$ cat config.mk
export PLATFORM = asap7
export DESIGN_NAME = bsg_credit_rr_sched
export DESIGN_NICKNAME = d
export VERILOG_FILES = /design/src/rtl/bsg_credit_rr_sched.sv
export SDC_FILE = /design/constraint.sdc
export NUM_CORES = 1
export LEC_CHECK = 0
export BUFFER_PORTS_ARGS = -buffer_cell BUFx4_ASAP7_75t_R
export CAP_MARGIN = 20
export CORE_MARGIN = 1.5
export CORE_UTILIZATION = 55
export CORNER = TC
export CTS_BUF_LIST = BUFx8_ASAP7_75t_R
export CTS_CLUSTER_DIAMETER = 50
export CTS_CLUSTER_SIZE = 8
export DETAILED_ROUTE_END_ITERATION = 16
export GPL_ROUTABILITY_DRIVEN = 0
export PLACE_DENSITY_LB_ADDON = 0.05
export SLEW_MARGIN = 10
export SYNTH_ARGS = -nofsm -noshare
export SYNTH_HDL_FRONTEND = slang
export SYNTH_SLANG_ARGS = --single-unit
$ cat constraint.sdc
# times in ps, capacitances in fF
create_clock -name clk_i -period 310 [get_ports clk_i]
set_clock_uncertainty 5 [all_clocks]
set_input_delay 15.5 -clock clk_i [delete_from_list [all_inputs] [get_ports clk_i]]
set_output_delay 15.5 -clock clk_i [all_outputs]
set_load 1 [all_outputs]
$ cat src/rtl/bsg_credit_rr_sched.sv
// rtl/bsg_credit_rr_sched.sv - credit-gated round-robin scheduler with packet lock
// Grants one beat per cycle to a requester while credits are available; multi-beat packets hold the channel.
module bsg_credit_rr_sched #(
  parameter int num_req_p          = 4,
  parameter int init_wait_cycles_p = 4,
  parameter int lg_req_lp          = $clog2(num_req_p)
) (
  input  logic                 clk_i,
  input  logic                 reset_i,
  input  logic [num_req_p-1:0] req_i,
  input  logic [num_req_p-1:0] last_i,
  input  logic                 credits_avail_i,
  output logic [num_req_p-1:0] grant_o,
  output logic [lg_req_lp-1:0] tag_o,
  output logic                 valid_o,
  output logic                 dec_credit_o,
  output logic                 ready_o,
  output logic                 locked_o,
  output logic                 starve_o
);

  localparam int cnt_w_lp = (init_wait_cycles_p > 1) ? $clog2(init_wait_cycles_p) : 1;
  localparam int sum_w_lp = lg_req_lp + 1;

  typedef enum logic [1:0] {
    e_init = 2'd0,
    e_idle = 2'd1,
    e_lock = 2'd2
  } state_e;

  state_e               state_r, state_n;
  logic [cnt_w_lp-1:0]  cnt_r, cnt_n;
  logic [lg_req_lp-1:0] ptr_r, ptr_n;
  logic [lg_req_lp-1:0] owner_r, owner_n;
  logic [lg_req_lp-1:0] tag_r, tag_n;

  logic                 scan_found;
  logic [lg_req_lp-1:0] scan_idx;
  logic [sum_w_lp-1:0]  cand;
  logic                 gnt_v;
  logic [lg_req_lp-1:0] gnt_idx;
  logic                 eligible;

  function automatic logic [lg_req_lp-1:0] wrap_inc(input logic [lg_req_lp-1:0] i);
    return (i == lg_req_lp'(num_req_p - 1)) ? '0 : i + 1'b1;
  endfunction

  // Cyclic priority scan starting at ptr_r; cand wraps explicitly so non-power-of-two counts work.
  always_comb begin
    scan_found = 1'b0;
    scan_idx   = '0;
    cand       = '0;
    for (int i = 0; i < num_req_p; i++) begin
      cand = {1'b0, ptr_r} + sum_w_lp'(i);
      if (cand >= sum_w_lp'(num_req_p)) begin
        cand = cand - sum_w_lp'(num_req_p);
      end
      if (!scan_found && req_i[cand[lg_req_lp-1:0]]) begin
        scan_found = 1'b1;
        scan_idx   = cand[lg_req_lp-1:0];
      end
    end
  end

  always_comb begin
    state_n  = state_r;
    cnt_n    = cnt_r;
    ptr_n    = ptr_r;
    owner_n  = owner_r;
    gnt_v    = 1'b0;
    gnt_idx  = tag_r;
    eligible = 1'b0;

    case (state_r)
      e_init: begin
        cnt_n = cnt_r + 1'b1;
        if (cnt_r == cnt_w_lp'(init_wait_cycles_p - 1)) begin
          state_n = e_idle;
        end
      end
      e_idle: begin
        eligible = |req_i;
        if (credits_avail_i && scan_found) begin
          gnt_v   = 1'b1;
          gnt_idx = scan_idx;
          if (last_i[scan_idx]) begin
            ptr_n = wrap_inc(scan_idx);
          end else begin
            state_n = e_lock;
            owner_n = scan_idx;
          end
        end
      end
      e_lock: begin
        // Only the owner may move; a dropped owner request simply stalls the channel.
        eligible = req_i[owner_r];
        if (req_i[owner_r] && credits_avail_i) begin
          gnt_v   = 1'b1;
          gnt_idx = owner_r;
          if (last_i[owner_r]) begin
            state_n = e_idle;
            ptr_n   = wrap_inc(owner_r);
          end
        end
      end
      default: begin
        state_n = e_init;
      end
    endcase

    tag_n = gnt_v ? gnt_idx : tag_r;

    grant_o          = '0;
    grant_o[gnt_idx] = gnt_v;
  end

  always_ff @(posedge clk_i) begin
    if (reset_i) begin
      state_r <= e_init;
      cnt_r   <= '0;
      ptr_r   <= '0;
      owner_r <= '0;
      tag_r   <= '0;
    end else begin
      state_r <= state_n;
      cnt_r   <= cnt_n;
      ptr_r   <= ptr_n;
      owner_r <= owner_n;
      tag_r   <= tag_n;
    end
  end

  assign tag_o        = gnt_idx;
  assign valid_o      = gnt_v;
  assign dec_credit_o = gnt_v;
  assign ready_o      = (state_r != e_init);
  assign locked_o     = (state_r == e_lock);
  assign starve_o     = ready_o && eligible && !credits_avail_i;

endmodule

; Yosys cells after proc, flatten, opt, wreduce, memory -nomap -nowiden
; Cells that the tools add are included.
[word_totals]
ff_bits = 10
inputBits = 11
out_inout_bits = 11
elab_cells = 107
[classes]
add_sub_neg = 10
n_lt_le_gt_ge = 12
eq_ne = 11
mux = 48
n_bitwise = 2
reduce_logical = 19
[ops]
columns = operator, n
row1 = $mux 2, 21
row2 = $lt 2x3->1 const B, 7
row3 = $bmux 1 s2, 7
row4 = $mux 1, 14
row5 = $reduce_and 5->1, 2
row6 = $ge 3x3->1 const B, 3
row7 = $eq 2x2->1 const B, 4
row8 = $logic_and 1x1->1, 8
row9 = $ne 2x2->1 const B, 4
row10 = $pmux 2 s2, 2
row11 = $sub 2x1->2 const B, 4
row12 = $add 2x1->2 const B, 3
row13 = $add 2x2->3 const B, 2
row14 = $pmux 2 s3, 1
row15 = $and 4x4->4, 1
row16 = $logic_not 1->1, 4
row17 = $ne 2x1->1 const B, 2
row18 = $pmux 1 s2, 2
row19 = $reduce_bool 2->1, 2
row20 = $reduce_or 4->1, 1
row21 = $add 2x1->3 const B, 1
row22 = $ge 2x3->1 const B, 1
row23 = $reduce_and 3->1, 1
row24 = $demux 1 s2, 1
row25 = 4 further kinds, 4

; Depth between registers and ports, before layout
; Gate-level depths: netlist of run 1.
[logic_depth]
ltp_word = 22
mapped_depth = 8
depth_no_buf = 8

; Worst setup path before layout of run 1
; OpenSTA, ideal clock, no wires.
[synth_path]
kind = register to register
from = register ptr_r[1]
to = register owner_r[1]
setup_ps = 20.1
t_arrival_ps = 254.9
t_required_ps = 284.9
path_slack_ps = 29.9
path_stages_with_launch = 8
n_path_buf = 0
period_less_slack_ps = 280.1
path_cell_list = DFFHQNx1 > OAI21x1 > AO221x1 > OA211x2 > AO211x2 > AO21x1 > NAND2x1 > OA211x2
[synth_between]
elab_chain_len = 18
elab_cells_between_ends = 42
cone_classes = add/sub: 7 / order compare: 4 / mux: 22 / bitwise: 1 / reduce/logical: 8
[synth_rtl]
columns = element, line
row1 = from (decl), 33  ; logic [lg_req_lp-1:0] ptr_r, ptr_n;
row2 = from (signal assigned), 127  ; ptr_r <= ptr_n;
row3 = "parallel branches: the longest is 18 deep, another holds $add 2x1->3", -
row4 = to (signal assigned), 128  ; owner_r <= owner_n;
row5 = to (decl), 34  ; logic [lg_req_lp-1:0] owner_r, owner_n;
; Parallel ways; which one is timed is not known. The select of a mux whose other input is x is not followed.
; A chain may end at the register's enable or synchronous reset.

; Worst setup path in the final report of run 1
[layout_path]
from = register owner_r[0]
to = output grant_o[2]
[layout_between]
elab_chain_len = 10
elab_cells_between_ends = 13
cone_classes = order compare: 2 / mux: 8 / bitwise: 1 / reduce/logical: 2
[layout_rtl]
columns = element, line
row1 = $bmux 1 s2, 97  ; if (req_i[owner_r] && credits_avail_i) begin
row2 = $mux 1 (implied by the code), 97
row3 = $logic_and 1x1->1, 97
row4 = $mux 2, 97
row5 = $pmux 2 s2, 74  ; case (state_r)
row6 = $lt 2x3->1 (implied by the code) / $ge 2x1->1 (equally long branches), 114  ; grant_o[gnt_idx] = gnt_v;
row7 = $logic_and 1x1->1 (implied by the code), 114
row8 = $mux 1 (implied by the code), 114
row9 = $demux 1 s2, 114
row10 = $and 4x4->4 (no source line) *, -
row11 = to (decl), 13  ; output logic [num_req_p-1:0] grant_o,
; Every way passes the cells marked *; elsewhere a longest branch is shown, timed or not. The select of a mux whose other input is x is not followed.

==> results of run 1 <==
power by group through the flow:
stage | Sequential, mW | Combinational (mW) | Clock, mW
after floorplan | 0.0510 | 0.0428 | 0
after global placement | 0.0514 | 0.0563 | 0
after detailed placement | 0.0515 | 0.0567 | 0
after CTS | 0.0504 | 0.0589 | 0.0585
after global routing | 0.0507 | 0.0650 | 0.0604
final | 0.0504 | 0.0624 | 0.0586
stage by stage:
step,utilization [%],worst slack [ps],instances
3_5_place_dp,72.04,11.63,166
3_3_place_gp,72.04,17.02,166
5_1_grt,79.91,-33.26,179
2_1_floorplan,-,29.91,110
4_1_cts,77.53,-28.88,174
6_report,79.91,-26.22,179
logic make-up (layout without fill, tap and decap cells):
| logic type | Yosys count | count (layout) | share of synthesized area (%) |
|---|---|---|---|
| AO/OA/AOI/OAI | 39 | 39 | 36.76 |
| XOR/XNOR | 2 | 2 | 2.511 |
| buffers and inverters | 21 | 56 | 9.932 |
| flip-flops | 10 | 10 | 22.83 |
| AND/OR/NAND/NOR | 38 | 38 | 27.97 |
sequential cells by signal (all words and copies together), names as in the netlist:
register,cells
tag_r,2
owner_r,2
state_r,2
ptr_r,2
cnt_r,2
worst min-delay path: cells and delay by family:
family	cells	cell delay (ps)
compound gates	1	9
buf+inv	2	37
final cells by class:
cell class              instances  share of cell area [%]
inverters                      18                   5.128
clock buffers                   4                   3.970
well taps                      34                   5.624
multi-input cells              79                   48.72
repair buffers                 34                   20.02
flip-flops and latches         10                   16.54
cells in the final DEF (no fill, tap or decap), types with 7 or more instances in the layout:
master,instances
AO21x1,9
BUFx3,11
BUFx4,15
DFFHQNx1,10
INVx1,16
NAND2x1,12
NOR2x1,7
OA211x2,14
how the worst min path moves through the flow:
stage | from | to | slack (ps) | cells past startpoint
2_1_floorplan | reset_i | tag_r[1] | 6 | 1
3_3_place_gp | reset_i | tag_r[1] | 31 | 2
3_5_place_dp | reset_i | tag_r[1] | 32 | 2
4_1_cts | reset_i | tag_r[1] | 1 | 3
5_1_grt | reset_i | tag_r[1] | 3 | 3
6_report | reset_i | tag_r[1] | 2 | 3
per-layer routing:
metal  vias up  GRT usage, %  wire length (µm)
M6           0             0                 0
M1         456             -                 -
M5           0         2.729                17
M3          72         11.79               153
M4          18         2.271                25
M2         611         12.81               110
M7           -             0                 0
what timing repair did:
action                                  in CTS  in global routing
hold endpoints to repair                     2                  0
setup buffers                                3                  5
pin swaps                                    9                  9
hold buffers                                 1                  0
endpoints found under the setup margin       6                  6
gates resized for setup                      9                  1
==> metrics.cfg, run 1 <==
[run_status]
outcome = finished with violations
violations = negative setup slack

[yosys]
syn-num-nets = 121
yosysWarnings = 1
syn_avg_cell_area_um2 = 0.1161
synth_cell_types = 32
synth_common_cells = INVx1 (16), OA211x2 (14), NAND2x1 (12)
synth.area.top_cells = DFFHQNx1 (23%), OA211x2 (13%), NAND2x1 (8.2%)
synthArstFlopShare_pct = 0
synth_area_leader_cell = DFFHQNx1
synth_most_common_cell = INVx1
synth_top_area_share_pct = 22.83
synthCells = 110
syn_area_um2 = 12.77
ys_seq_area_share_pct = 22.83
ys_ff_latch = 10
dominantRegCellSynth = DFFHQNx1

[floorplan]
die_x_um = 7.818
die-area_um2 = 61.12
fp.dieH_um = 7.818
std_cell_rows = 17
ios = 22
core-area_um2 = 22.06
start_util_pct = 57.90

[setup_path]
cp-end-kind = output port
critPathRequiredTime_ps = 290
startpoint = owner_r[0]
critPathMaxStageDelay_ps = 68
r2r_start = owner_r[0]
cp.depth = 6
cp_top_family = compound AO/OA/AOI/OAI gates
r2r_slack_ps = 21
path_class = reg -> out
rr_endpoint = ptr_r[1]
path_buf_inv = 1
slowest_stage = DFFHQNx1
endpoint = grant_o[2]
reg2regPathDepth = 8
cp_max_fo = 5
cpMostUsedCell = OA211x2
crit_chain = NAND2x1, OA211x2, OR5x1, OA22x2, OA211x2, BUFx6f
startpoint_type = register
cp.arrival_ps = 316

[power_and_ir_drop]
power.switching_mw = 0.04782
p_int_mw = 0.1236
p_comb_share_pct = 36.4
p_per_area_nw_per_um2 = 9724
pwr-share-clk_pct = 34.2
power_mw = 0.1714
p_leak_nw = 19.37
peakVddDrop_mv = 3.797
seq_power_share_pct = 29.4
switching_share_pct = 27.90

[layout]
drive_gt1_share_pct = 49.66
multi_input_area_um2 = 8.588
fillers = 107
fin_area_um2 = 17.63
area_growth_pct = 38.01
antenna_cells = 0
nNetsFinal = 157
register_area_um2 = 2.916

[timing]
hold_slack_ps = 2.477
worst_pin_slew_ps = 61.15
hold_viol = 0
slew_headroom_pct = 80.89
worst_slack_ps = -26.22
rsz0062_at_grt = yes
setup_viol = 6
finalCritPeriodShare_pct = 108.5
fmaxAchievable_mhz = 2974
setup_tns_ps = -121.4
period_needed_ps = 336.2
drv_slew = 0

[route]
routedWlPerCell_um = 1.709
ant_nets = 0
dr.pass1.iters = 3
first_iter_violations = 29
drc_errors = 0
vias = 1157
via_per_inst = 6.464
wl_um = 306

[place]
placed_area_um2 = 15.89
dp_hpwl_um = 214.9
numPortBuffers = 21

[cts]
cts_made_buffers = 3
clkLatencyLatePin_ps = 42
cts_max_level = 1
clockBufferDepth = 2
ctsRootBufferMaster = BUFx8
numClockSinks = 10
clk_pin_slew_worst_paths_ps = 12
cts_tree = built

[grt]
grt_use_total_pct = 6.059
grt_first_pass_wirelength_um = 463
overflow = 0
grt_max_degree = 9
grt_pass1_vias = 1059

[worst_hold_path]
hold_class = in -> reg

[run]
drv_cap = 0

No activity file was read; power rests on OpenSTA's default activity.
==> run 2, diff against run 1 <==
==> constraint.sdc (replaced) <==
# times in ps, capacitances in fF
create_clock -name clk_i -period 310 [get_ports clk_i]
set_clock_uncertainty 5 [all_clocks]
set_input_delay 62 -clock clk_i [delete_from_list [all_inputs] [get_ports clk_i]]
set_output_delay 62 -clock clk_i [all_outputs]
set_load 1 [all_outputs]
==> run 2 against run 1 <==
Against the previous run:
- the run still ends with negative setup slack unresolved
- via count increased by 12%
- hold slack gained 31 ps
- cell count increased by 10%
- worst setup slack lost 53 ps
- power up 7.9%
- core utilization increased by 8.6 points
- critical endpoint is now grant_o[3]
- highest routed layer unchanged
- critical path depth grew 4
- sequential share of layout area down 1.5 points
==> metrics.cfg, run 2 (synthesis results as in run 1) <==
[run_status]
violations = negative setup slack
outcome = finished with violations

[worst_hold_path]
min_from = reset_i
hold_depth = 2  ; -1
hold_class = in -> reg
hold_end = state_r[1]

[timing]
slew_headroom_pct = 82.32  ; +1.4 points
hold_viol = 0  ; unchanged
rsz0062_at_grt = yes
worst_pin_slew_ps = 56.58  ; -4.577 ps
setup_viol = 9  ; +3
drv_slew = 0  ; unchanged
period_needed_ps = 388.9  ; +52.63 ps
setup_tns_ps = -578.5  ; -457.1 ps
finalCritPeriodShare_pct = 125.4  ; +17 points
worst_slack_ps = -78.85  ; -52.63 ps
fmaxAchievable_mhz = 2572  ; -14%

[setup_path]
cp_top_family = simple AND/OR/NAND/NOR gates
r2r_slack_ps = 6  ; -15 ps
cpMostUsedCell = BUFx6f
critPathRequiredTime_ps = 243  ; -46 ps
r2r_start = owner_r[0]
reg2regPathDepth = 9  ; +1
path_class = reg -> out
critPathMaxStageDelay_ps = 74  ; +6 ps
startpoint_type = register
cp.arrival_ps = 322  ; +6 ps
rr_endpoint = tag_r[1]
crit_chain = NAND2x1, OA211x2, BUFx6f, NOR2x2, AOI22x1, OR2x6, INVx8, OAI21x1, AND2x2, BUFx6f
path_buf_inv = 3  ; +2
slowest_stage = DFFHQNx2
cp-end-kind = output port
cp_max_fo = 6  ; +1

[run]
drv_cap = 0  ; unchanged

[floorplan]
core-area_um2 = 22.06  ; unchanged
die-area_um2 = 61.12  ; unchanged
std_cell_rows = 17  ; unchanged
die_x_um = 7.818  ; unchanged
start_util_pct = 57.90  ; unchanged
ios = 22  ; unchanged
fp.dieH_um = 7.818  ; unchanged

[place]
numPortBuffers = 21  ; unchanged
pre_cts_ws_ps = -42.67  ; -54.30 ps
dp_hpwl_um = 241.2  ; +12%
dp.cells = 186  ; +12%

[layout]
instances_no_fill = 197  ; +10%
area_growth_pct = 52.85
fillers = 80  ; -25%
final_core_util_pct = 88.50  ; +8.6 points
nNetsFinal = 175  ; +11%
final_common_cell = BUFx3
drive_gt1_share_pct = 57.06  ; +7.4 points
antenna_cells = 0  ; unchanged
final_cell_mix = BUFx3 (28), INVx1 (16), OA211x2 (14), NAND2x1 (12), BUFx4 (12)
register_area_um2 = 2.931  ; +0.50%
multi_input_area_um2 = 8.661  ; +0.85%

[grt]
grt_use_total_pct = 7.756  ; +1.7 points
grt_pass1_vias = 1221  ; +15%
grt_max_degree = 9  ; unchanged
grt_first_pass_wirelength_um = 588  ; +27%
overflow = 0  ; unchanged

[route]
ant_nets = 0  ; unchanged
via_per_inst = 6.579  ; +1.8%
drc_errors = 0  ; unchanged
dr.pass1.iters = 4  ; +1
first_iter_violations = 17  ; -41%
vias = 1296  ; +12%
wl_um = 389  ; +27%
routedWlPerCell_um = 1.975  ; +16%

[cts]
numClockSinks = 10  ; unchanged
clkLatencyLatePin_ps = 43  ; about the same
clockBufferDepth = 2  ; unchanged
cts_made_buffers = 3  ; unchanged
cts_tree = built
cts_hold_repair.buffers = 0  ; -1
clk_pin_slew_worst_paths_ps = 12  ; about the same
cts_max_level = 1  ; unchanged
ctsRootBufferMaster = BUFx8

[power_and_ir_drop]
p_per_area_nw_per_um2 = 9472  ; -2.6%
peakVddDrop_mv = 4.222  ; +11%
p_leak_nw = 23.06  ; +19%

==> run 2: worst max path at each step <==
| stage | slack, ps | start | depth (start not counted) | end |
|---|---|---|---|---|
| 2_1_floorplan | -6 | owner_r[0] | 6 | grant_o[0] |
| 3_3_place_gp | -41 | req_i[2] | 7 | grant_o[2] |
| 3_5_place_dp | -43 | req_i[2] | 7 | grant_o[2] |
| 4_1_cts | -74 | owner_r[0] | 7 | grant_o[2] |
| 5_1_grt | -85 | owner_r[0] | 10 | grant_o[3] |
| 6_report | -79 | owner_r[0] | 10 | grant_o[3] |
==> run 2: cell type report <==
type                            count  share of cell area (%)
Clock buffer                        4                   3.585
Multi-Input combinational cell     79                   44.36
Timing Repair Buffer               52                   27.33
Inverter                           18                   4.630
Tap cell                           34                   5.078
Sequential cell                    10                   15.01
==> run 2: report_power, final <==
part           internal (mW)  leakage, nW  switching [mW]  total (mW)
logic                 0.0423         19.8          0.0323      0.0747
registers             0.0459         2.27         0.00422      0.0501
clock network         0.0435        0.955          0.0166      0.0601
==> run 2: metrics by stage <==
| step | cell area, µm² | hold WS [ps] | total power, mW |
|---|---|---|---|
| after floorplan | 12.77 | 50.75 | 0.09378 |
| after global placement | 17.70 | 53.31 | 0.1170 |
| after detailed placement | 17.70 | 53.45 | 0.1182 |
| after CTS | 19.17 | 32.63 | 0.1816 |
| after global routing | 19.52 | 34.20 | 0.1891 |
| final | 19.52 | 33.67 | 0.1849 |
==> run 2: timing repair <==
item	CTS	global route
gates resized for setup	16	6
endpoints found under the setup margin	9	10
pin swaps	13	6
setup buffers	6	4
==> run 2: per-layer routing <==
layer | track usage (%) | up-vias | wire length, µm
M1 | - | 492 | -
M2 | 15.01 | 700 | 123
M3 | 17.29 | 83 | 208
M4 | 2.959 | 21 | 38
M5 | 2.099 | 0 | 19
M6 | 0 | 0 | 0
M7 | 0 | - | 0
